Note: the PDK is modified. The flow below ran on IHP SG13G2 with a modified .lib file, in which the cells' delays, pin capacitances and power were randomly rescaled. The results are therefore not those of the original IHP SG13G2. The other PDK files (.lef, .gds, wire RC) are unchanged.

File: config.mk
export PLATFORM = ihp-sg13g2
export DESIGN_NAME = multicycle_control
export DESIGN_NICKNAME = d
export VERILOG_FILES = /design/src/rtl/mc_ctrl_pkg.sv /design/src/rtl/mc_decode.sv /design/src/rtl/multicycle_control.sv
export SDC_FILE = /design/constraint.sdc
export NUM_CORES = 1
export LEC_CHECK = 0
export BUFFER_PORTS_ARGS = -buffer_cell sg13g2_buf_2
export CORE_MARGIN = 35
export CORE_UTILIZATION = 48
export CTS_BUF_LIST = sg13g2_buf_4
export DETAILED_ROUTE_END_ITERATION = 6
export GPL_TIMING_DRIVEN = 0
export LIB_FILES = /design/modified/sg13g2_stdcell_typ_1p20V_25C.lib
export MAX_ROUTING_LAYER = Metal4
export PLACE_DENSITY = 0.95
export SLEW_MARGIN = 10
export SYNTH_ARGS = -nofsm -noshare
export SYNTH_HDL_FRONTEND = slang
export SYNTH_HIERARCHICAL = 1
export SYNTH_SLANG_ARGS = --single-unit
File: constraint.sdc
create_clock -name clk -period 2.7 [get_ports clk]
set_clock_uncertainty 0.1 [all_clocks]
set_input_delay 0.135 -clock clk [delete_from_list [all_inputs] [get_ports clk]]
set_output_delay 0.135 -clock clk [all_outputs]
set_load 0.02 [all_outputs]
File: src/rtl/mc_ctrl_pkg.sv
// Shared encodings for the multicycle MIPS sequencer: instruction fields,
// ALU operation codes, datapath mux selects, FSM states and decoded classes.
package mc_ctrl_pkg;

  // Primary opcodes (IR[31:26])
  localparam logic [5:0] OP_RTYPE = 6'b000000;
  localparam logic [5:0] OP_J     = 6'b000010;
  localparam logic [5:0] OP_JAL   = 6'b000011;
  localparam logic [5:0] OP_BNE   = 6'b000101;
  localparam logic [5:0] OP_XORI  = 6'b001110;
  localparam logic [5:0] OP_LW    = 6'b100011;
  localparam logic [5:0] OP_SW    = 6'b101011;

  // R-type function codes (IR[5:0])
  localparam logic [5:0] FN_NOOP    = 6'b000000;
  localparam logic [5:0] FN_JR      = 6'b001000;
  localparam logic [5:0] FN_SYSCALL = 6'b001100;
  localparam logic [5:0] FN_ADD     = 6'b100000;
  localparam logic [5:0] FN_SUB     = 6'b100010;
  localparam logic [5:0] FN_SLT     = 6'b101010;

  // ALU operation codes
  localparam logic [5:0] ALU_ADD  = 6'b100000;
  localparam logic [5:0] ALU_SUB  = 6'b100010;
  localparam logic [5:0] ALU_SLT  = 6'b101010;
  localparam logic [5:0] ALU_XOR  = 6'b100110;
  localparam logic [5:0] ALU_PASS = 6'b101100;

  // PC source mux
  localparam logic [1:0] PCS_ALU    = 2'b00;
  localparam logic [1:0] PCS_ALUOUT = 2'b01;
  localparam logic [1:0] PCS_JUMP   = 2'b10;
  localparam logic [1:0] PCS_REGA   = 2'b11;

  // ALU B operand mux
  localparam logic [1:0] SRCB_B      = 2'b00;
  localparam logic [1:0] SRCB_FOUR   = 2'b01;
  localparam logic [1:0] SRCB_IMM    = 2'b10;
  localparam logic [1:0] SRCB_IMM_SH = 2'b11;

  typedef enum logic [3:0] {
    S_FETCH, S_DECODE, S_MEM_ADDR, S_MEM_RD, S_MEM_WB, S_MEM_WR,
    S_EXEC_R, S_R_WB, S_EXEC_I, S_I_WB, S_BRANCH, S_JUMP, S_HALT
  } state_t;

  typedef enum logic [3:0] {
    CL_NOOP, CL_LW, CL_SW, CL_ADD, CL_SUB, CL_SLT, CL_XORI,
    CL_BNE, CL_J, CL_JAL, CL_JR, CL_SYSCALL, CL_ILLEGAL
  } iclass_t;

endpackage

File: src/rtl/mc_decode.sv
// Combinational instruction classifier: opcode/funct to instruction class,
// with an illegal flag for anything the sequencer does not implement.
module mc_decode
  import mc_ctrl_pkg::*;
(
  input  logic [5:0] i_opcode,
  input  logic [5:0] i_funct,
  output iclass_t    o_class,
  output logic       o_illegal
);

  // Classify opcode, then funct for R-type
  always_comb begin
    o_class = CL_ILLEGAL;
    case (i_opcode)
      OP_RTYPE: begin
        case (i_funct)
          FN_NOOP:    o_class = CL_NOOP;
          FN_ADD:     o_class = CL_ADD;
          FN_SUB:     o_class = CL_SUB;
          FN_SLT:     o_class = CL_SLT;
          FN_JR:      o_class = CL_JR;
          FN_SYSCALL: o_class = CL_SYSCALL;
          default:    o_class = CL_ILLEGAL;
        endcase
      end
      OP_J:    o_class = CL_J;
      OP_JAL:  o_class = CL_JAL;
      OP_BNE:  o_class = CL_BNE;
      OP_XORI: o_class = CL_XORI;
      OP_LW:   o_class = CL_LW;
      OP_SW:   o_class = CL_SW;
      default: o_class = CL_ILLEGAL;
    endcase
  end

  assign o_illegal = (o_class == CL_ILLEGAL);

endmodule

File: src/rtl/multicycle_control.sv
// Multicycle sequencer for the MIPS core. Steps the shared datapath through
// fetch/decode/execute/memory/writeback, owns the memory request handshake
// and latches a sticky halt on SYSCALL.
// Optional: define MCCTRL_PERF_EN to build cycle/instruction counters;
// otherwise cycle_count/instr_count are tied to zero.
module multicycle_control
  import mc_ctrl_pkg::*;
#(
  parameter logic [1:0] RESET_PC_SOURCE = 2'b00
) (
  input  logic        clk,
  input  logic        reset_n,
  input  logic [5:0]  opcode,
  input  logic [5:0]  funct,
  input  logic        mem_ready,
  output logic        mem_read,
  output logic        mem_write,
  output logic        iord,
  output logic        ir_write,
  output logic        pc_write,
  output logic        pc_write_cond,
  output logic [1:0]  pc_source,
  output logic        alu_src_a,
  output logic [1:0]  alu_src_b,
  output logic [5:0]  alu_op,
  output logic        reg_write,
  output logic        reg_dst,
  output logic        mem_to_reg,
  output logic        wri_data_sel,
  output logic        halt,
  output logic        illegal,
  output logic [31:0] cycle_count,
  output logic [31:0] instr_count
);

  state_t  r_state;
  state_t  w_next;
  logic    r_is_sw;
  iclass_t w_class;
  logic    w_dec_illegal;

  logic       w_mem_read, w_mem_write, w_iord, w_ir_write, w_pc_write;
  logic       w_pc_write_cond, w_alu_src_a, w_reg_write, w_reg_dst;
  logic       w_mem_to_reg, w_wri_data_sel, w_halt, w_illegal;
  logic [1:0] w_pc_source, w_alu_src_b;
  logic [5:0] w_alu_op;

  mc_decode u_decode (
    .i_opcode  (opcode),
    .i_funct   (funct),
    .o_class   (w_class),
    .o_illegal (w_dec_illegal)
  );

  // State register; LW/SW choice is captured in DECODE so MEM_ADDR need not
  // look at the opcode again
  always_ff @(posedge clk or negedge reset_n) begin
    if (!reset_n) begin
      r_state <= S_FETCH;
      r_is_sw <= 1'b0;
    end else begin
      r_state <= w_next;
      if (r_state == S_DECODE) r_is_sw <= (w_class == CL_SW);
    end
  end

  // Next-state and per-state control decode
  always_comb begin
    w_next          = r_state;
    w_mem_read      = 1'b0;
    w_mem_write     = 1'b0;
    w_iord          = 1'b0;
    w_ir_write      = 1'b0;
    w_pc_write      = 1'b0;
    w_pc_write_cond = 1'b0;
    w_pc_source     = PCS_ALU;
    w_alu_src_a     = 1'b0;
    w_alu_src_b     = SRCB_B;
    w_alu_op        = ALU_PASS;
    w_reg_write     = 1'b0;
    w_reg_dst       = 1'b0;
    w_mem_to_reg    = 1'b0;
    w_wri_data_sel  = 1'b0;
    w_halt          = 1'b0;
    w_illegal       = 1'b0;
    case (r_state)
      S_FETCH: begin
        w_mem_read  = 1'b1;
        w_alu_src_b = SRCB_FOUR;
        w_alu_op    = ALU_ADD;
        if (mem_ready) begin
          w_ir_write = 1'b1;
          w_pc_write = 1'b1;
          w_next     = S_DECODE;
        end
      end
      S_DECODE: begin
        w_alu_src_b = SRCB_IMM_SH;
        w_alu_op    = ALU_ADD;
        w_illegal   = w_dec_illegal;
        case (w_class)
          CL_LW, CL_SW:          w_next = S_MEM_ADDR;
          CL_ADD, CL_SUB, CL_SLT: w_next = S_EXEC_R;
          CL_XORI:               w_next = S_EXEC_I;
          CL_BNE:                w_next = S_BRANCH;
          CL_J, CL_JAL, CL_JR:   w_next = S_JUMP;
          CL_SYSCALL:            w_next = S_HALT;
          default:               w_next = S_FETCH;
        endcase
      end
      S_MEM_ADDR: begin
        w_alu_src_a = 1'b1;
        w_alu_src_b = SRCB_IMM;
        w_alu_op    = ALU_ADD;
        w_next      = r_is_sw ? S_MEM_WR : S_MEM_RD;
      end
      S_MEM_RD: begin
        w_mem_read = 1'b1;
        w_iord     = 1'b1;
        if (mem_ready) w_next = S_MEM_WB;
      end
      S_MEM_WB: begin
        w_reg_write    = 1'b1;
        w_mem_to_reg   = 1'b1;
        w_wri_data_sel = 1'b1;
        w_next         = S_FETCH;
      end
      S_MEM_WR: begin
        w_mem_write = 1'b1;
        w_iord      = 1'b1;
        if (mem_ready) w_next = S_FETCH;
      end
      S_EXEC_R: begin
        w_alu_src_a = 1'b1;
        case (w_class)
          CL_SUB:  w_alu_op = ALU_SUB;
          CL_SLT:  w_alu_op = ALU_SLT;
          default: w_alu_op = ALU_ADD;
        endcase
        w_next = S_R_WB;
      end
      S_R_WB: begin
        w_reg_write    = 1'b1;
        w_reg_dst      = 1'b1;
        w_wri_data_sel = 1'b1;
        w_next         = S_FETCH;
      end
      S_EXEC_I: begin
        w_alu_src_a = 1'b1;
        w_alu_src_b = SRCB_IMM;
        w_alu_op    = ALU_XOR;
        w_next      = S_I_WB;
      end
      S_I_WB: begin
        w_reg_write    = 1'b1;
        w_wri_data_sel = 1'b1;
        w_next         = S_FETCH;
      end
      S_BRANCH: begin
        w_alu_src_a     = 1'b1;
        w_alu_op        = ALU_SUB;
        w_pc_write_cond = 1'b1;
        w_pc_source     = PCS_ALUOUT;
        w_next          = S_FETCH;
      end
      S_JUMP: begin
        w_pc_write = 1'b1;
        case (w_class)
          CL_JR:   w_pc_source = PCS_REGA;
          CL_JAL: begin
            w_pc_source = PCS_JUMP;
            w_reg_write = 1'b1;
          end
          default: w_pc_source = PCS_JUMP;
        endcase
        w_next = S_FETCH;
      end
      S_HALT: begin
        w_halt = 1'b1;
      end
      default: w_next = S_FETCH;
    endcase
  end

  // Reset forces outputs combinationally so an in-flight request drops at once
  assign mem_read      = reset_n & w_mem_read;
  assign mem_write     = reset_n & w_mem_write;
  assign iord          = reset_n & w_iord;
  assign ir_write      = reset_n & w_ir_write;
  assign pc_write      = reset_n & w_pc_write;
  assign pc_write_cond = reset_n & w_pc_write_cond;
  assign pc_source     = reset_n ? w_pc_source : RESET_PC_SOURCE;
  assign alu_src_a     = reset_n & w_alu_src_a;
  assign alu_src_b     = reset_n ? w_alu_src_b : 2'b00;
  assign alu_op        = reset_n ? w_alu_op : 6'b000000;
  assign reg_write     = reset_n & w_reg_write;
  assign reg_dst       = reset_n & w_reg_dst;
  assign mem_to_reg    = reset_n & w_mem_to_reg;
  assign wri_data_sel  = reset_n & w_wri_data_sel;
  assign halt          = reset_n & w_halt;
  assign illegal       = reset_n & w_illegal;

`ifdef MCCTRL_PERF_EN
  logic [31:0] r_cycle_count;
  logic [31:0] r_instr_count;
  logic        w_retire;

  assign w_retire = ((r_state != S_FETCH) && (w_next == S_FETCH)) ||
                    ((r_state != S_HALT)  && (w_next == S_HALT));

  // Performance counters, free-running modulo 2^32
  always_ff @(posedge clk or negedge reset_n) begin
    if (!reset_n) begin
      r_cycle_count <= '0;
      r_instr_count <= '0;
    end else begin
      if (r_state != S_HALT) r_cycle_count <= r_cycle_count + 32'd1;
      if (w_retire)          r_instr_count <= r_instr_count + 32'd1;
    end
  end

  assign cycle_count = r_cycle_count;
  assign instr_count = r_instr_count;
`else
  assign cycle_count = '0;
  assign instr_count = '0;
`endif

endmodule

File: ihp-sg13g2_excerpts/config.mk
# Some lines of ihp-sg13g2/config.mk
# The design's config.mk overrides what is set with ?=.
export DONT_USE_CELLS += \
sg13g2_lgcp_1 \
sg13g2_sighold \
sg13g2_slgcp_1 \
sg13g2_dfrbp_2
export CORE_MARGIN ?= 17.5
export PLACE_DENSITY ?= 0.65
export MIN_ROUTING_LAYER    ?= Metal2
export MAX_ROUTING_LAYER    ?= Metal5
File: ihp-sg13g2_excerpts/tech.lef
# Some lines of ihp-sg13g2/lef/sg13g2_tech.lef
LAYER Metal1
  TYPE ROUTING ;
  DIRECTION HORIZONTAL ;
  PITCH 0.42 ;
  WIDTH 0.16 ;
END Metal1
LAYER Metal2
  TYPE ROUTING ;
  DIRECTION VERTICAL ;
  PITCH 0.48 ;
  WIDTH 0.20 ;
END Metal2
LAYER Metal3
  TYPE ROUTING ;
  DIRECTION HORIZONTAL ;
  PITCH 0.42 ;
  WIDTH 0.20 ;
END Metal3
LAYER Metal4
  TYPE ROUTING ;
  DIRECTION VERTICAL ;
  PITCH 0.48 ;
  WIDTH 0.20 ;
END Metal4
LAYER Metal5
  TYPE ROUTING ;
  DIRECTION HORIZONTAL ;
  PITCH 0.42 ;
  WIDTH 0.20 ;
END Metal5
# Some lines of ihp-sg13g2/lef/sg13g2_stdcell.lef
SITE CoreSite
  CLASS CORE ;
  SIZE 0.48 BY 3.78 ;
END CoreSite
File: ihp-sg13g2_excerpts/setRC.tcl
# Some lines of ihp-sg13g2/setRC.tcl
# kohm/um and pF/um, for estimates until the routed wires are extracted.
set_layer_rc -layer Metal2 -resistance 2.53519E-03 -capacitance 1.69121E-04
set_layer_rc -layer Metal3 -resistance 1.54329E-03 -capacitance 1.82832E-04
set_layer_rc -layer Metal4 -resistance 6.31424E-04 -capacitance 1.66454E-04
set_layer_rc -layer Metal5 -resistance 6.84051E-04 -capacitance 8.57431E-05
set_wire_rc -signal -resistance 2.07259E-03 -capacitance 1.73072E-04
set_wire_rc -clock -resistance 2.48603E-03 -capacitance 1.44812E-04
File: ihp-sg13g2_excerpts/modified/cells.lib
/* modified .lib: these are not the original PDK's values */
/* Excerpt of the modified library that the flow read. Cells: for some kinds of gate, the type with
   the most total area after synthesis of run 1. It also covers part of the worst setup path after
   layout of run 1. Some of that path's arcs have their delay table, with only the index points near
   the path's slews and loads. Of an arc's conditions, only those that set its delay on the path are
   kept. The other tables are samples, cut to their first index points. Other cells, attributes and
   tables are omitted. */
/* /design/modified/sg13g2_stdcell_typ_1p20V_25C.lib (modified) */
library (sg13g2_stdcell_typ_1p20V_25C) {
  delay_model : table_lookup;
  capacitive_load_unit (1,pf);
  leakage_power_unit : "1pW";
  time_unit : "1ns";
  voltage_unit : "1V";
  nom_voltage : 1.2;
  power_lut_template (POWER_7x7ds1) {
    variable_1 : input_transition_time;
    variable_2 : total_output_net_capacitance;
  }
  lu_table_template (TIMING_DELAY_7x7ds1) {
    variable_1 : input_net_transition;
    variable_2 : total_output_net_capacitance;
  }
  power_lut_template (passive_POWER_7x1ds1) {
    variable_1 : input_transition_time;
  }
  cell (sg13g2_a21oi_1) {
    area : 9.072;
    cell_leakage_power : 43.5013;
    pin (Y) {
      direction : "output";
      function : "!((A1*A2)+B1)";
      max_capacitance : 0.3;
    }
    pin (A1) {
      direction : "input";
      capacitance : 0.00259197;
    }
    pin (A2) {
      direction : "input";
      capacitance : 0.00262256;
    }
    pin (B1) {
      direction : "input";
      capacitance : 0.00247533;
    }
  }
  cell (sg13g2_a22oi_1) {
    area : 10.8486;
    pin (Y) {
      direction : "output";
      function : "!((A1*A2)+(B1*B2))";
      max_capacitance : 0.3;
      timing () {
        related_pin : "B1";
        timing_sense : negative_unate;
        timing_type : combinational;
        when : "(A1 * !A2)";
        cell_fall (TIMING_DELAY_7x7ds1) {
          index_1 ("0.0966, 0.174, 0.3294, 0.6408");
          index_2 ("0.001, 0.0234");
          values ( \
            "0.0715813, 0.186753", \
            "0.0888246, 0.221492", \
            "0.112148, 0.278416", \
            "0.142101, 0.367036" \
          );
        }
      }
    }
    pin (A1) {
      direction : "input";
      capacitance : 0.0026691;
    }
    pin (A2) {
      direction : "input";
      capacitance : 0.00266229;
    }
    pin (B1) {
      direction : "input";
      capacitance : 0.00261257;
    }
    pin (B2) {
      direction : "input";
      capacitance : 0.00259324;
    }
  }
  cell (sg13g2_and4_1) {
    area : 14.5152;
    cell_leakage_power : 123.046;
    pin (X) {
      direction : "output";
      function : "(A*B*C*D)";
      max_capacitance : 0.3;
      timing () {
        related_pin : "A";
        timing_sense : positive_unate;
        timing_type : combinational;
        cell_rise (TIMING_DELAY_7x7ds1) {
          index_1 ("0.0186, 0.0966, 0.174");
          index_2 ("0.001, 0.0234");
          values ( \
            "0.11037, 0.19075", \
            "0.139544, 0.220591", \
            "0.163372, 0.245308" \
          );
        }
      }
    }
    pin (A) {
      direction : "input";
      capacitance : 0.00227498;
    }
    pin (B) {
      direction : "input";
      capacitance : 0.00239596;
    }
    pin (C) {
      direction : "input";
      capacitance : 0.00239154;
    }
    pin (D) {
      direction : "input";
      capacitance : 0.00239918;
    }
  }
  cell (sg13g2_buf_1) {
    area : 7.2576;
    cell_leakage_power : 61.7775;
    pin (X) {
      direction : "output";
      function : "A";
      max_capacitance : 0.3;
      internal_power () {
        related_pin : "A";
        rise_power (POWER_7x7ds1) {
          index_1 ("0.0186, 0.0966");
          index_2 ("0.001, 0.0234");
          values ( \
            "0.00811448, 0.00869668", \
            "0.00772913, 0.00820634" \
          );
        }
      }
    }
    pin (A) {
      direction : "input";
      capacitance : 0.00187861;
    }
  }
  cell (sg13g2_buf_2) {
    area : 9.072;
    pin (X) {
      direction : "output";
      function : "A";
      max_capacitance : 0.6;
      timing () {
        related_pin : "A";
        timing_sense : positive_unate;
        timing_type : combinational;
        cell_rise (TIMING_DELAY_7x7ds1) {
          index_1 ("0.0186, 0.0966, 0.174");
          index_2 ("0.001, 0.0468");
          values ( \
            "0.0543863, 0.122416", \
            "0.0907031, 0.159781", \
            "0.114201, 0.184716" \
          );
        }
      }
    }
    pin (A) {
      direction : "input";
      capacitance : 0.00217399;
    }
  }
  cell (sg13g2_dfrbpq_1) {
    area : 48.9888;
    cell_leakage_power : 193.996;
    pin (Q) {
      direction : "output";
      function : "IQ";
      max_capacitance : 0.3;
      timing () {
        related_pin : "CLK";
        timing_sense : non_unate;
        timing_type : rising_edge;
        cell_rise (TIMING_DELAY_7x7ds1) {
          index_1 ("0.0186, 0.0966");
          index_2 ("0.001, 0.0234, 0.039");
          values ( \
            "0.167254, 0.237065, 0.283413", \
            "0.207455, 0.277881, 0.324353" \
          );
        }
      }
    }
    pin (CLK) {
      direction : "input";
      capacitance : 0.00252041;
      internal_power () {
        rise_power (passive_POWER_7x1ds1) {
          index_1 ("0.0186, 0.0966");
          values ( \
            "0.0159074, 0.0153511" \
          );
        }
      }
    }
    pin (D) {
      direction : "input";
      capacitance : 0.00129185;
    }
    pin (RESET_B) {
      direction : "input";
      capacitance : 0.00462886;
    }
    ff (IQ,IQN) {
      clear : "RESET_B'";
      clocked_on : "CLK";
      next_state : "D";
    }
  }
  cell (sg13g2_inv_1) {
    area : 5.4432;
    cell_leakage_power : 48.5125;
    pin (Y) {
      direction : "output";
      function : "!(A)";
      max_capacitance : 0.3;
      timing () {
        related_pin : "A";
        timing_sense : negative_unate;
        timing_type : combinational;
        cell_rise (TIMING_DELAY_7x7ds1) {
          index_1 ("0.0186, 0.0966");
          index_2 ("0.001, 0.0234");
          values ( \
            "0.0213873, 0.0882928", \
            "0.0414267, 0.132474" \
          );
        }
      }
    }
    pin (A) {
      direction : "input";
      capacitance : 0.00229396;
    }
  }
  cell (sg13g2_mux2_1) {
    area : 18.144;
    cell_leakage_power : 120.706;
    pin (X) {
      direction : "output";
      function : "(!S*A0)+(S*A1)";
      max_capacitance : 0.3;
      timing () {
        related_pin : "A0";
        timing_sense : positive_unate;
        timing_type : combinational;
        cell_rise (TIMING_DELAY_7x7ds1) {
          index_1 ("0.0186, 0.0966");
          index_2 ("0.001, 0.0234");
          values ( \
            "0.139195, 0.263619", \
            "0.201765, 0.326775" \
          );
        }
      }
    }
    pin (A0) {
      direction : "input";
      capacitance : 0.00272494;
    }
    pin (A1) {
      direction : "input";
      capacitance : 0.00282692;
    }
    pin (S) {
      direction : "input";
      capacitance : 0.0049493;
    }
  }
  cell (sg13g2_nand2b_1) {
    area : 9.072;
    cell_leakage_power : 70.7399;
    pin (Y) {
      direction : "output";
      function : "!(!A_N*B)";
      max_capacitance : 0.3;
    }
    pin (A_N) {
      direction : "input";
      capacitance : 0.00208523;
    }
    pin (B) {
      direction : "input";
      capacitance : 0.00281359;
    }
  }
  cell (sg13g2_nand3b_1) {
    area : 12.7008;
    pin (Y) {
      direction : "output";
      function : "!(!A_N*B*C)";
      max_capacitance : 0.3;
      timing () {
        related_pin : "B";
        timing_sense : negative_unate;
        timing_type : combinational;
        cell_fall (TIMING_DELAY_7x7ds1) {
          index_1 ("0.0186, 0.0966, 0.174, 0.3294");
          index_2 ("0.001, 0.0234");
          values ( \
            "0.0894081, 0.305948", \
            "0.128834, 0.359243", \
            "0.155845, 0.408694", \
            "0.192846, 0.494045" \
          );
        }
      }
    }
    pin (A_N) {
      direction : "input";
      capacitance : 0.00206698;
    }
    pin (B) {
      direction : "input";
      capacitance : 0.00276497;
    }
    pin (C) {
      direction : "input";
      capacitance : 0.00278055;
    }
  }
  cell (sg13g2_nor2_1) {
    area : 7.2576;
    pin (Y) {
      direction : "output";
      function : "!(A+B)";
      max_capacitance : 0.3;
      timing () {
        related_pin : "B";
        timing_sense : negative_unate;
        timing_type : combinational;
        cell_rise (TIMING_DELAY_7x7ds1) {
          index_1 ("0.0186, 0.0966, 0.174, 0.3294");
          index_2 ("0.001, 0.0234");
          values ( \
            "0.0443046, 0.209855", \
            "0.0728979, 0.253985", \
            "0.0883428, 0.295561", \
            "0.109421, 0.368583" \
          );
        }
      }
    }
    pin (A) {
      direction : "input";
      capacitance : 0.00301027;
    }
    pin (B) {
      direction : "input";
      capacitance : 0.00288987;
    }
  }
  cell (sg13g2_nor3_1) {
    area : 9.072;
    cell_leakage_power : 35.1811;
    pin (Y) {
      direction : "output";
      function : "!(A+B+C)";
      max_capacitance : 0.3;
      internal_power () {
        related_pin : "C";
        rise_power (POWER_7x7ds1) {
          index_1 ("0.0186, 0.0966");
          index_2 ("0.001, 0.0234, 0.039");
          values ( \
            "0.00423973, 0.0047061, 0.00469692", \
            "0.00404706, 0.0043999, 0.00442143" \
          );
        }
      }
    }
    pin (A) {
      direction : "input";
      capacitance : 0.00298087;
    }
    pin (B) {
      direction : "input";
      capacitance : 0.00299204;
    }
    pin (C) {
      direction : "input";
      capacitance : 0.00286977;
    }
  }
  cell (sg13g2_o21ai_1) {
    area : 9.072;
    cell_leakage_power : 93.7136;
    pin (Y) {
      direction : "output";
      function : "!((A1+A2)*B1)";
      max_capacitance : 0.3;
      timing () {
        related_pin : "A2";
        timing_sense : negative_unate;
        timing_type : combinational;
        cell_rise (TIMING_DELAY_7x7ds1) {
          index_1 ("0.0186, 0.0966, 0.174");
          index_2 ("0.001, 0.0234");
          values ( \
            "0.083047, 0.307237", \
            "0.124814, 0.357829", \
            "0.15413, 0.407249" \
          );
        }
      }
    }
    pin (A1) {
      direction : "input";
      capacitance : 0.00289953;
    }
    pin (A2) {
      direction : "input";
      capacitance : 0.00287292;
    }
    pin (B1) {
      direction : "input";
      capacitance : 0.00276028;
    }
  }
  cell (sg13g2_or2_1) {
    area : 9.072;
    cell_leakage_power : 58.5964;
    pin (X) {
      direction : "output";
      function : "(A+B)";
      max_capacitance : 0.3;
      timing () {
        related_pin : "A";
        timing_sense : positive_unate;
        timing_type : combinational;
        cell_rise (TIMING_DELAY_7x7ds1) {
          index_1 ("0.0186, 0.0966, 0.174");
          index_2 ("0.001, 0.0234, 0.039");
          values ( \
            "0.0665127, 0.144362, 0.195613", \
            "0.110366, 0.188833, 0.240147", \
            "0.138646, 0.21814, 0.269405" \
          );
        }
      }
    }
    pin (A) {
      direction : "input";
      capacitance : 0.001975;
    }
    pin (B) {
      direction : "input";
      capacitance : 0.0018377;
    }
  }
  cell (sg13g2_tielo) {
    area : 7.2576;
    cell_leakage_power : 21.9822;
    pin (L_LO) {
      direction : "output";
      function : "0";
    }
  }
  cell (sg13g2_xor2_1) {
    area : 14.5152;
    cell_leakage_power : 151.55;
    pin (X) {
      direction : "output";
      function : "(A^B)";
      max_capacitance : 0.3;
      timing () {
        related_pin : "A";
        timing_sense : non_unate;
        timing_type : combinational;
        cell_rise (TIMING_DELAY_7x7ds1) {
          index_1 ("0.0186, 0.0966");
          index_2 ("0.001, 0.0234");
          values ( \
            "0.101596, 0.329854", \
            "0.151098, 0.387117" \
          );
        }
      }
    }
    pin (A) {
      direction : "input";
      capacitance : 0.00545801;
    }
    pin (B) {
      direction : "input";
      capacitance : 0.00487883;
    }
  }
}
Results with the modified .lib:
# Use of the excerpt's cells after synthesis of run 1
# cell_type n total_area_um2
set synth_cells_by_type {}
lappend synth_cells_by_type {buf_1 70 508.0}
lappend synth_cells_by_type {dfrbpq_1 5 244.9}
lappend synth_cells_by_type {nor3_1 14 127.0}
lappend synth_cells_by_type {nor2_1 17 123.4}
lappend synth_cells_by_type {o21ai_1 12 108.9}
lappend synth_cells_by_type {a21oi_1 11 99.8}
lappend synth_cells_by_type {nand2b_1 10 90.7}
lappend synth_cells_by_type {a22oi_1 8 86.8}
lappend synth_cells_by_type {nand3b_1 6 76.2}
lappend synth_cells_by_type {inv_1 11 59.9}
lappend synth_cells_by_type {and4_1 4 58.1}
lappend synth_cells_by_type {buf_2 5 45.4}
lappend synth_cells_by_type {or2_1 5 45.4}
lappend synth_cells_by_type {mux2_1 2 36.3}
lappend synth_cells_by_type {xor2_1 2 29.0}
lappend synth_cells_by_type {tielo 1 7.3}
lappend synth_cells_by_type {{types not in the excerpt (17)} 41 439.1}
lappend synth_cells_by_type {total 224 2186.0}

# Cell delays on the worst setup path of the routed design of run 1
# Loads are pin plus wire capacitance. Wire resistance can move a delay away from a plain table lookup.
dict set report layout_path_start {
  path_kind {input port to output port}
  port_arrival_ns 0.1350
}
# cell_type pins edge_in_out input_wire_delay_ns in_slew_ns fanout output_load_pF arc_delay_ns
set layout_arcs {}
lappend layout_arcs {buf_2 {A -> X} {fall -> fall} 0.0001 0.0001 7 0.0286 0.0864}
lappend layout_arcs {nand2b_1 {A_N -> Y} {fall -> fall} 0.0002 0.0534 2 0.0064 0.1598}
lappend layout_arcs {o21ai_1 {A2 -> Y} {fall -> rise} 0.0000 0.0892 2 0.0076 0.1895}
lappend layout_arcs {nand3b_1 {B -> Y} {rise -> fall} 0.0001 0.1625 2 0.0089 0.2396}
lappend layout_arcs {a21oi_2 {A1 -> Y} {fall -> rise} 0.0000 0.1800 3 0.0098 0.1225}
lappend layout_arcs {nand2_1 {A -> Y} {rise -> fall} 0.0000 0.0793 6 0.0212 0.2318}
lappend layout_arcs {nand2b_1 {A_N -> Y} {fall -> fall} 0.0003 0.2176 3 0.0130 0.2781}
lappend layout_arcs {nor4_1 {C -> Y} {fall -> rise} 0.0001 0.1652 2 0.0075 0.2704}
lappend layout_arcs {a22oi_1 {B1 -> Y} {rise -> fall} 0.0000 0.2459 1 0.0036 0.1166}
lappend layout_arcs {nor2_1 {B -> Y} {fall -> rise} 0.0000 0.1131 1 0.0028 0.0912}
lappend layout_arcs {buf_2 {A -> X} {rise -> rise} 0.0000 0.0749 1 0.0269 0.1192}
dict set report layout_capture {
  arrival_ns 2.0414
  required_time_ns 2.4650
  path_slack_ns 0.4236
}

Results with the modified .lib:
==> results of run 1 <==
stage by stage:
stage          instances  power (mW)
5_1_grt              335      0.9224
4_1_cts              335      0.8556
3_5_place_dp         331      0.7752
6_report             335      0.8670
3_3_place_gp         324      0.7458
2_1_floorplan        289      0.6201
flip-flops by register name (all words and copies together) (netlist names):
| signal | cells |
|---|---|
| r_state | 4 |
| r_is_sw | 1 |
path summary, 6_finish.rpt:
check | cells past startpoint | start | slack (ns) | to
max | 11 | opcode[1] | 0.42 | alu_op[3]
min in group clk | 4 | mem_ready | 0.22 | r_state[3]
min | 1 | reset_n | 0.11 | r_state[3]
min reg2reg | 1 | r_is_sw | 0.34 | r_is_sw
max reg2reg | 8 | r_state[0] | 1.26 | r_state[2]
max in group asynchronous | 1 | reset_n | 2.37 | r_state[2]
metal layers:
layer | track usage [%] | up-vias | share of wire [%]
Metal3 | 7.978 | 46 | 39
Metal5 | - | - | 0
Metal4 | 0 | 0 | 2.3
Metal2 | 14.11 | 606 | 58
Metal1 | - | 843 | -
worst max-delay path, cell delays in order:
cell      delay, ns
buf_2          0.09
nand2b_1       0.16
o21ai_1        0.19
nand3b_1       0.24
a21oi_2        0.12
nand2_1        0.23
nand2b_1       0.28
nor4_1         0.27
a22oi_1        0.12
nor2_1         0.09
buf_2          0.12
cells by family after synthesis:
logic type | synth area share (%)
flip-flops | 11.20
AO/OA/AOI/OAI | 15.34
multiplexers | 1.660
AND/OR/NAND/NOR | 39.67
buffers and inverters | 29.80
XOR/XNOR | 1.992
other | 0.3320
cell usage after synthesis:
cell type  count  area share (%)
and4_1         4             2.7
nand2b_1      10             4.1
dfrbpq_1       5              11
xor2_1         2             1.3
buf_1         70              23
nor4_1         3             1.5
or3_1          1            0.58
and2_1         1            0.41
mux2_1         2             1.7
nor3_2         1            0.75
nor2b_1        8             3.3
a21oi_2        1            0.66
buf_4          1            0.66
a21o_1         2             1.2
buf_8          1             1.1
xnor2_1        1            0.66
inv_1         11             2.7
tielo          1            0.33
nand4_1        4             2.0
buf_2          5             2.1
o21ai_1       12             5.0
nor2b_2        1            0.58
nand3_1        2            0.83
and3_1         1            0.58
nor2_1        17             5.6
a21oi_1       11             4.6
a22oi_1        8             4.0
or4_1          2             1.3
nand2b_2       1            0.66
or2_1          5             2.1
nand3b_1       6             3.5
nor3_1        14             5.8
nand2_1       10             3.3
power breakdown:
| group | switching (mW) | internal [mW] |
|---|---|---|
| registers | 0.00398 | 0.194 |
| logic | 0.305 | 0.286 |
| clock network | 0.0185 | 0.0594 |
| total | 0.327 | 0.540 |
cell type report:
class                      count  area, um2
inverter                      11      59.88
clock buffer                   3      43.55
multi-input combinational    130       1283
buffer                        77      591.5
fill                         253       1243
sequential                     5      244.9
clock inverter                 1      5.443
tie                           66      479.0
timing repair buffer          42      368.3
==> results.yml, run 1 <==
outcome:
  outcome: "completed"
cells_and_area:
  layout.nets: 351
  final_common_cell: "buf_1"
  layout_common_cells: "77 x buf_1, 66 x tielo, 40 x buf_2, 17 x nor2_1, 14 x nor3_1"
  area_growth_pct: 40.66
  drive_gt1_share_pct: 14.63
  diodes: 0
  post-route-util_pct: 71.22
  final_area_mm2: 0.003075
synthesis:
  syn_inst: 224
  yosysSeqAreaShare_pct: 11.20
  avgSynthCellArea_um2: 9.760
  synth_seq_cells: 5
  yosysWarnings: 4
  syn_area_mm2: 0.002186
  synth_cell_types: 33
die:
  taps: 0
  fp.dieH_um: 137.5
  coreArea_mm2: 0.004318
  rows: 17
  die_w_um: 137.5
  pin_count: 102
  start_util_pct: 50.63
  design.die.area_mm2: 0.01890
sta:
  hold_ws_ns: 0.1067
  report.final.hold_viol_count: 0
  fin_ws_ns: 0.4236
  worstMarginPinSlew_ns: 0.3172
  min_period_ns: 2.276
  rsz0062_at_grt: "false"
  slew_violations: 0
  setup_viol: 0
  fin_setup_tns_ns: 0
  fmax_mhz: 439.3
  slew_headroom_pct: 87.35
  drv_fanout: 0
  fin_crit_sh_pct: 84.31
cts:
  clock_sinks: 5
  path_clk_slew_ns: 0.03
  cts_tree: "done"
  cts_buffer_depth: 2
  cts_setup_buffers: 0
  ctsHtreeMaxLevel: 1
  cts_root_buffer: "buf_4"
  hold_buffers: 0
  cts.repair.resized: 0
  numCtsBuffers: 3
  insertion_delay_ns: 0.15
grt:
  grt_pass1_vias: 1473
  antenna_found_initial: 0
  gr-total-overflow: 0
  grt_max_degree: 9
  grt_usage_pct: 7.412
  grt_pass1_wl_mm: 11.07
worst_setup_path:
  arrival_ns: 2.04
  crit_path_end_kind: "primary output"
  critical_path_class: "in2out"
  crit_fanout: 7
  crit_required_ns: 2.47
  critPathLaunchType: "input pin"
placed_design:
  hpwl_mm: 7.071
  placed_area_mm2: 0.003026
  place_congestion: 0.7015
  portBuffers: 35
  place_ws_ns: 0.4467
power_and_ir_drop:
  p_leak_nw: 38.97
  irDropWorstVdd_mv: 1.520
  power_density_mw_per_mm2: 281.9
hold_path:
  hold_path.class: "in2async"
drt:
  routedWlPerCell_um: 23.27
  metal3WireLength_mm: 3.067
  vias: 1495
  drtPass1Iterations: 4
  wl_metal4_um: 178
  ant_nets: 0
  drt_iter0_drc: 112
  wl_mm: 7.797
  metal2_length_mm: 4.550
  viasPerCell: 4.463
  drc_errors: 0
flow_run:
  cap_violations: 0
Power figures use the tool's default switching activity.
==> inputs of run 2 (changes only) <==
--- a/config.mk
+++ b/config.mk
@@ -7,13 +7,13 @@
 export LEC_CHECK = 0
 export BUFFER_PORTS_ARGS = -buffer_cell sg13g2_buf_2
 export CORE_MARGIN = 35
-export CORE_UTILIZATION = 48
+export CORE_UTILIZATION = 45
 export CTS_BUF_LIST = sg13g2_buf_4
 export DETAILED_ROUTE_END_ITERATION = 6
 export GPL_TIMING_DRIVEN = 0
 export LIB_FILES = /design/modified/sg13g2_stdcell_typ_1p20V_25C.lib
 export MAX_ROUTING_LAYER = Metal4
-export PLACE_DENSITY = 0.95
+export PLACE_DENSITY = 0.94
 export SLEW_MARGIN = 10
 export SYNTH_ARGS = -nofsm -noshare
 export SYNTH_HDL_FRONTEND = slang
==> constraint.sdc (replaced) <==
create_clock -name clk -period 2.2 [get_ports clk]
set_clock_uncertainty 0.1 [all_clocks]
set_input_delay 0.11 -clock clk [delete_from_list [all_inputs] [get_ports clk]]
set_output_delay 0.11 -clock clk [all_outputs]
set_load 0.02 [all_outputs]
Results with the modified .lib:
==> run 2 against run 1 <==
Effect of this change: power rose by 22%; combinational power rose by 22%; sequential power up 23%; via count increased by 0.74%; largest cell class unchanged.
==> results.yml, run 2 (synthesized netlist as in run 1, its figures left out) <==
worst_setup_path:
  critPathLaunchType: "input pin"
  crit_fanout: 7
  crit_required_ns: 1.99
  reg2reg_slack_ns: 0.78
  arrival_ns: 1.86
  crit_path_end_kind: "primary output"
  critical_path_class: "in2out"
grt:
  grt_pass1_vias: 1391
  grt_pass1_wl_mm: 10.74
  grt_usage_pct: 7.057
  gr-total-overflow: 0
  grt_max_degree: 9
  antenna_found_initial: 0
sta:
  fin_ws_ns: 0.1293
  fmax_mhz: 482.9
  hold_ws_ns: 0.08389
  slew_violations: 0
  drv_fanout: 0
  setup_viol: 0
  worstMarginPinSlew_ns: 0.3561
  min_period_ns: 2.071
  slew_headroom_pct: 85.80
  fin_crit_sh_pct: 94.12
  report.final.hold_viol_count: 0
cts:
  path_clk_slew_ns: 0.03
  cts_root_buffer: "buf_4"
  ctsHtreeMaxLevel: 1
  cts_buffer_depth: 2
  cts_tree: "done"
  numCtsBuffers: 3
  hold_buffers: 0
  insertion_delay_ns: 0.15
  clock_sinks: 5
power_and_ir_drop:
  pwr-share-seq_pct: 23.0
  combPwrFrac_pct: 68.1
  p_leak_nw: 44.19
  irDropWorstVdd_mv: 1.469
  power_density_mw_per_mm2: 339.6
  p_sw_share_pct: 37.23
  p_sw_mw: 0.3935
  p_clk_share_pct: 8.8
  internal_power_mw: 0.6633
cells_and_area:
  final_common_cell: "buf_1"
  area_growth_pct: 42.32
  diodes: 0
  reg_top3: "r_state (4), r_is_sw (1)"
  layout.nets: 353
  drive_gt1_share_pct: 15.73
  regMostFlops: "r_state"
  layout_common_cells: "79 x buf_1, 66 x tielo, 40 x buf_2, 17 x nor2_1, 14 x nor3_1"
  largest_register_ffs: 4
  fin_cells: 337
die:
  design.die.area_mm2: 0.01952
  fp.dieH_um: 139.7
  coreArea_mm2: 0.004473
  rows: 17
  die_w_um: 139.7
  pin_count: 102
  taps: 0
  start_util_pct: 48.88
outcome:
  outcome: "completed"
drt:
  wl_mm: 7.900
  routedWlPerCell_um: 23.44
  viasPerCell: 4.469
  drtPass1Iterations: 4
  drt_iter0_drc: 135
  ant_nets: 0
  drc_errors: 0
  vias: 1506
placed_design:
  portBuffers: 35
  place_congestion: 0.7284
  place_inst: 331
  hpwl_mm: 7.096
  place_ws_ns: -0.02381
hold_path:
  hold_path.class: "in2async"
flow_run:
  cap_violations: 0
-- run 2: cell types whose count changed in the layout (fill, tap and decap cells not counted), sizes merged --
cell  previous run  this run
buf            122       124
-- run 2: area by class of cell --
type / instances / area, um2
fillers: 239 / 1361
multi-input cells: 130 / 1305
plain buffers: 77 / 591.5
tie cells: 66 / 479.0
repair buffers: 44 / 382.8
flip-flops and latches: 5 / 244.9
inverters: 11 / 59.88
clock buffers: 3 / 43.55
clock inverters: 1 / 5.443
-- run 2: path summary, 6_finish.rpt --
kind                       startpoint           end  cells past startpoint
hold / removal                reset_n    r_state[3]                      1
setup reg to reg           r_state[0]    r_state[2]                      8
min in group clk            mem_ready    r_state[3]                      4
max in group asynchronous     reset_n    r_state[2]                      1
setup / recovery            opcode[1]  pc_source[0]                     10
hold reg to reg               r_is_sw       r_is_sw                      1
-- run 2: timing repair --
item / in CTS / in global routing
pin swaps: 0 / 3
gates cloned: 0 / 0
setup endpoints to repair: 1 / 4
gates resized for setup: 0 / 4
setup buffers: 1 / 1
-- run 2: metal layers --
layer   track usage, %  wire, um
Metal3           8.145      3356
Metal4               0       142
Metal5               -         0
Metal2           12.74      4401
-- run 2: power groups by stage --
stage                     Sequential, mW  Combinational, mW  Clock [mW]
after floorplan                    0.244              0.517           0
after global placement             0.244              0.671           0
after detailed placement           0.245              0.700           0
after CTS                          0.244              0.704      0.0953
after global routing               0.244              0.776       0.100
final                              0.243              0.720      0.0935
-- run 2: critical path, cell delays in order --
cell and delay (ns):
buf_2 0.09, nand2b_1 0.18, o21ai_1 0.20, nand3b_1 0.24, a21oi_2 0.15, nand2_2 0.18, nand2b_1 0.27, o21ai_1 0.18
and4_1 0.17, buf_2 0.10
-- run 2: metrics by stage --
step / instance area [um2] / util, % / total power [mW] / TNS (ns)
after floorplan: 2658 / - / 0.7610 / 0
after global placement: 2976 / 66.53 / 0.9154 / 0
after detailed placement: 3026 / 67.67 / 0.9448 / -0.02381
after CTS: 3083 / 68.92 / 1.043 / 0
after global routing: 3112 / 69.57 / 1.121 / -0.007711
final: 3112 / 69.57 / 1.057 / 0
==> inputs of run 3 (changes only) <==
--- a/config.mk
+++ b/config.mk
@@ -10,7 +10,7 @@
 export CORE_UTILIZATION = 45
 export CTS_BUF_LIST = sg13g2_buf_4
 export DETAILED_ROUTE_END_ITERATION = 6
-export GPL_TIMING_DRIVEN = 0
+export GPL_TIMING_DRIVEN = 1
 export LIB_FILES = /design/modified/sg13g2_stdcell_typ_1p20V_25C.lib
 export MAX_ROUTING_LAYER = Metal4
 export PLACE_DENSITY = 0.94
==> constraint.sdc (replaced) <==
create_clock -name clk -period 2.2 [get_ports clk]
set_clock_uncertainty 0.1 [all_clocks]
set_input_delay 0.33 -clock clk [delete_from_list [all_inputs] [get_ports clk]]
set_output_delay 0.33 -clock clk [all_outputs]
set_load 0.02 [all_outputs]
Results with the modified .lib:
==> run 3 against run 2 <==
Effect of this change: the flow now finishes with violations (negative setup slack); global-route usage is 0.39 points higher; wire length up 5.0%; fmax down 16%; die area did not move; core utilization decreased by 5.0 points; sequential power up 6%; flip-flop and latch count stayed put; hold slack better by 0.26 ns; via count fell by 0.53%; non-clock buffer count shrank 45.
==> results.yml, run 3 (synthesized netlist as in run 1, its figures left out) <==
cells_and_area:
  largest_register_ffs: 4
  regMostFlops: "r_state"
  drive_gt1_share_pct: 18.49
  layout_common_cells: "66 x tielo, 39 x buf_1, 31 x buf_2, 14 x nor2_1, 14 x nor3_1"
  reg_top3: "r_state (4), r_is_sw (1)"
  nFillCells: 231
  final_common_cell: "tielo"
  layout.nets: 308
  area_growth_pct: 32.12
  final_area_mm2: 0.002889
  diodes: 0
  post-route-util_pct: 64.58
  fin_cells: 292
power_and_ir_drop:
  totalPowerFinal_mw: 1.033
  irDropWorstVdd_mv: 2.593
  power_density_mw_per_mm2: 357.7
  p_leak_nw: 49.48
die:
  die_w_um: 139.7
  pin_count: 102
  start_util_pct: 48.88
  rows: 17
  design.die.area_mm2: 0.01952
  coreArea_mm2: 0.004473
  taps: 0
  fp.dieH_um: 139.7
worst_setup_path:
  crit_fanout: 3
  cp_top_family: "simple AND/OR/NAND/NOR gates"
  timing.rr.start: "r_state[0]"
  critical_path_class: "in2out"
  path_cells: "buf_16 > nand2b_1 > o21ai_1 > nand3b_1 > a21oi_2 > nand2_2 > nand2b_1 > nor4_2 > buf_1 > a21oi_2 > nor2_2 > buf_8"
  crit_path_end_kind: "primary output"
  r2r_cells: 6
  crit_required_ns: 1.77
  reg2reg_to: "r_state[3]"
  reg2reg_slack_ns: 0.77
  critPathLaunchType: "input pin"
  cp_num_buf_inv: 3
  max_stage_delay_ns: 0.27
  critPathSlowestCell: "nand3b_1"
  arrival_ns: 2.03
cts:
  cts_root_buffer: "buf_4"
  clock_sinks: 5
  cts_tree: "done"
  path_clk_slew_ns: 0.03
  numCtsBuffers: 3
  ctsHtreeMaxLevel: 1
  insertion_delay_ns: 0.15
  hold_buffers: 0
  cts_buffer_depth: 2
drt:
  drt_iter0_drc: 163
  drtPass1Iterations: 4
  ant_nets: 0
  viasPerCell: 5.130
  routedWlPerCell_um: 28.41
  drc_errors: 0
  vias: 1498
  wl_mm: 8.297
hold_path:
  worstHoldPathCells: 1
  hold_path.class: "reg2reg"
  worst_hold_path.endpoint: "r_is_sw"
  hold_path.startpoint: "r_is_sw"
sta:
  slew_headroom_pct: 86.30
  slew_violations: 0
  hold_ws_ns: 0.3474
  setup_viol: 5
  drv_fanout: 0
  report.final.hold_viol_count: 0
  fin_setup_tns_ns: -0.9380
  fin_ws_ns: -0.2590
  fmax_mhz: 406.7
  rsz0062_at_grt: "true"
  min_period_ns: 2.459
  worstMarginPinSlew_ns: 0.3435
  fin_crit_sh_pct: 111.8
placed_design:
  hpwl_mm: 6.892
  place_congestion: 0.7196
  place_ws_ns: -0.07214
  place_inst: 279
  placed_area_mm2: 0.002638
  portBuffers: 35
grt:
  grt_pass1_vias: 1421
  grt_usage_pct: 7.447
  gr-total-overflow: 0
  grt_max_degree: 9
  grt_pass1_wl_mm: 11.38
  antenna_found_initial: 0
flow_run:
  cap_violations: 0
outcome:
  outcome: "complete, but fails checks"
  violations: "negative setup slack"
run 3: cell count changes in the layout (fill, tap and decap cells not counted), moves of 2 or more:
cell	before	now
buf_1	79	39
buf_2	40	31
buf_8	1	4
nor2_1	17	14
nor2_2	0	3
a21oi_1	11	9
a21oi_2	1	3
run 3: routing by layer:
layer   part of all wire (%)  wire length [um]  vias up  GRT usage [%]
Metal5                     0                 0        -              -
Metal4                   3.8               315        0         0.1134
Metal3                    41              3374       63          8.360
Metal2                    56              4608      679          13.63
Metal1                     -                 -      756              -
run 3: repair_timing:
item	CTS	global route
setup buffers	9	5
resized for setup	11	4
pin swaps	10	9
setup endpoints to repair	4	6
run 3: worst reg2reg max path: stages, from the launching register on:
cell      delay, ns
dfrbpq_1       0.23
buf_1          0.16
buf_1          0.19
nand2b_1       0.16
o21ai_1        0.19
a22oi_1        0.15
a21oi_1        0.11
run 3: worst max-delay path by stage:
stage              start           end  slack (ns)  cells past startpoint
6_report       opcode[1]     alu_op[1]       -0.26                     12
5_1_grt        opcode[1]     alu_op[1]       -0.40                     12
4_1_cts        opcode[1]     alu_op[1]       -0.04                     13
3_5_place_dp   opcode[1]     alu_op[3]       -0.07                     12
3_3_place_gp   opcode[1]     alu_op[1]       -0.01                     12
2_1_floorplan  opcode[1]  pc_source[0]      -0.009                      8
run 3: area by class of cell:
cell class              instances  area, um2  area share (%)
multi-input cells             130       1337           46.29
flip-flops and latches          5      244.9           8.480
clock inverters                 1      5.443          0.1884
clock buffers                   3      43.55           1.508
inverters                      11      59.88           2.073
repair buffers                 76      718.5           24.87
tie cells                      66      479.0           16.58
run 3: where the power goes:
part           internal, mW  switching [mW]  total [mW]
sequential            0.239          0.0181       0.257
combinational         0.320           0.363       0.683
clock                0.0728          0.0202      0.0930
total                 0.632           0.401        1.03
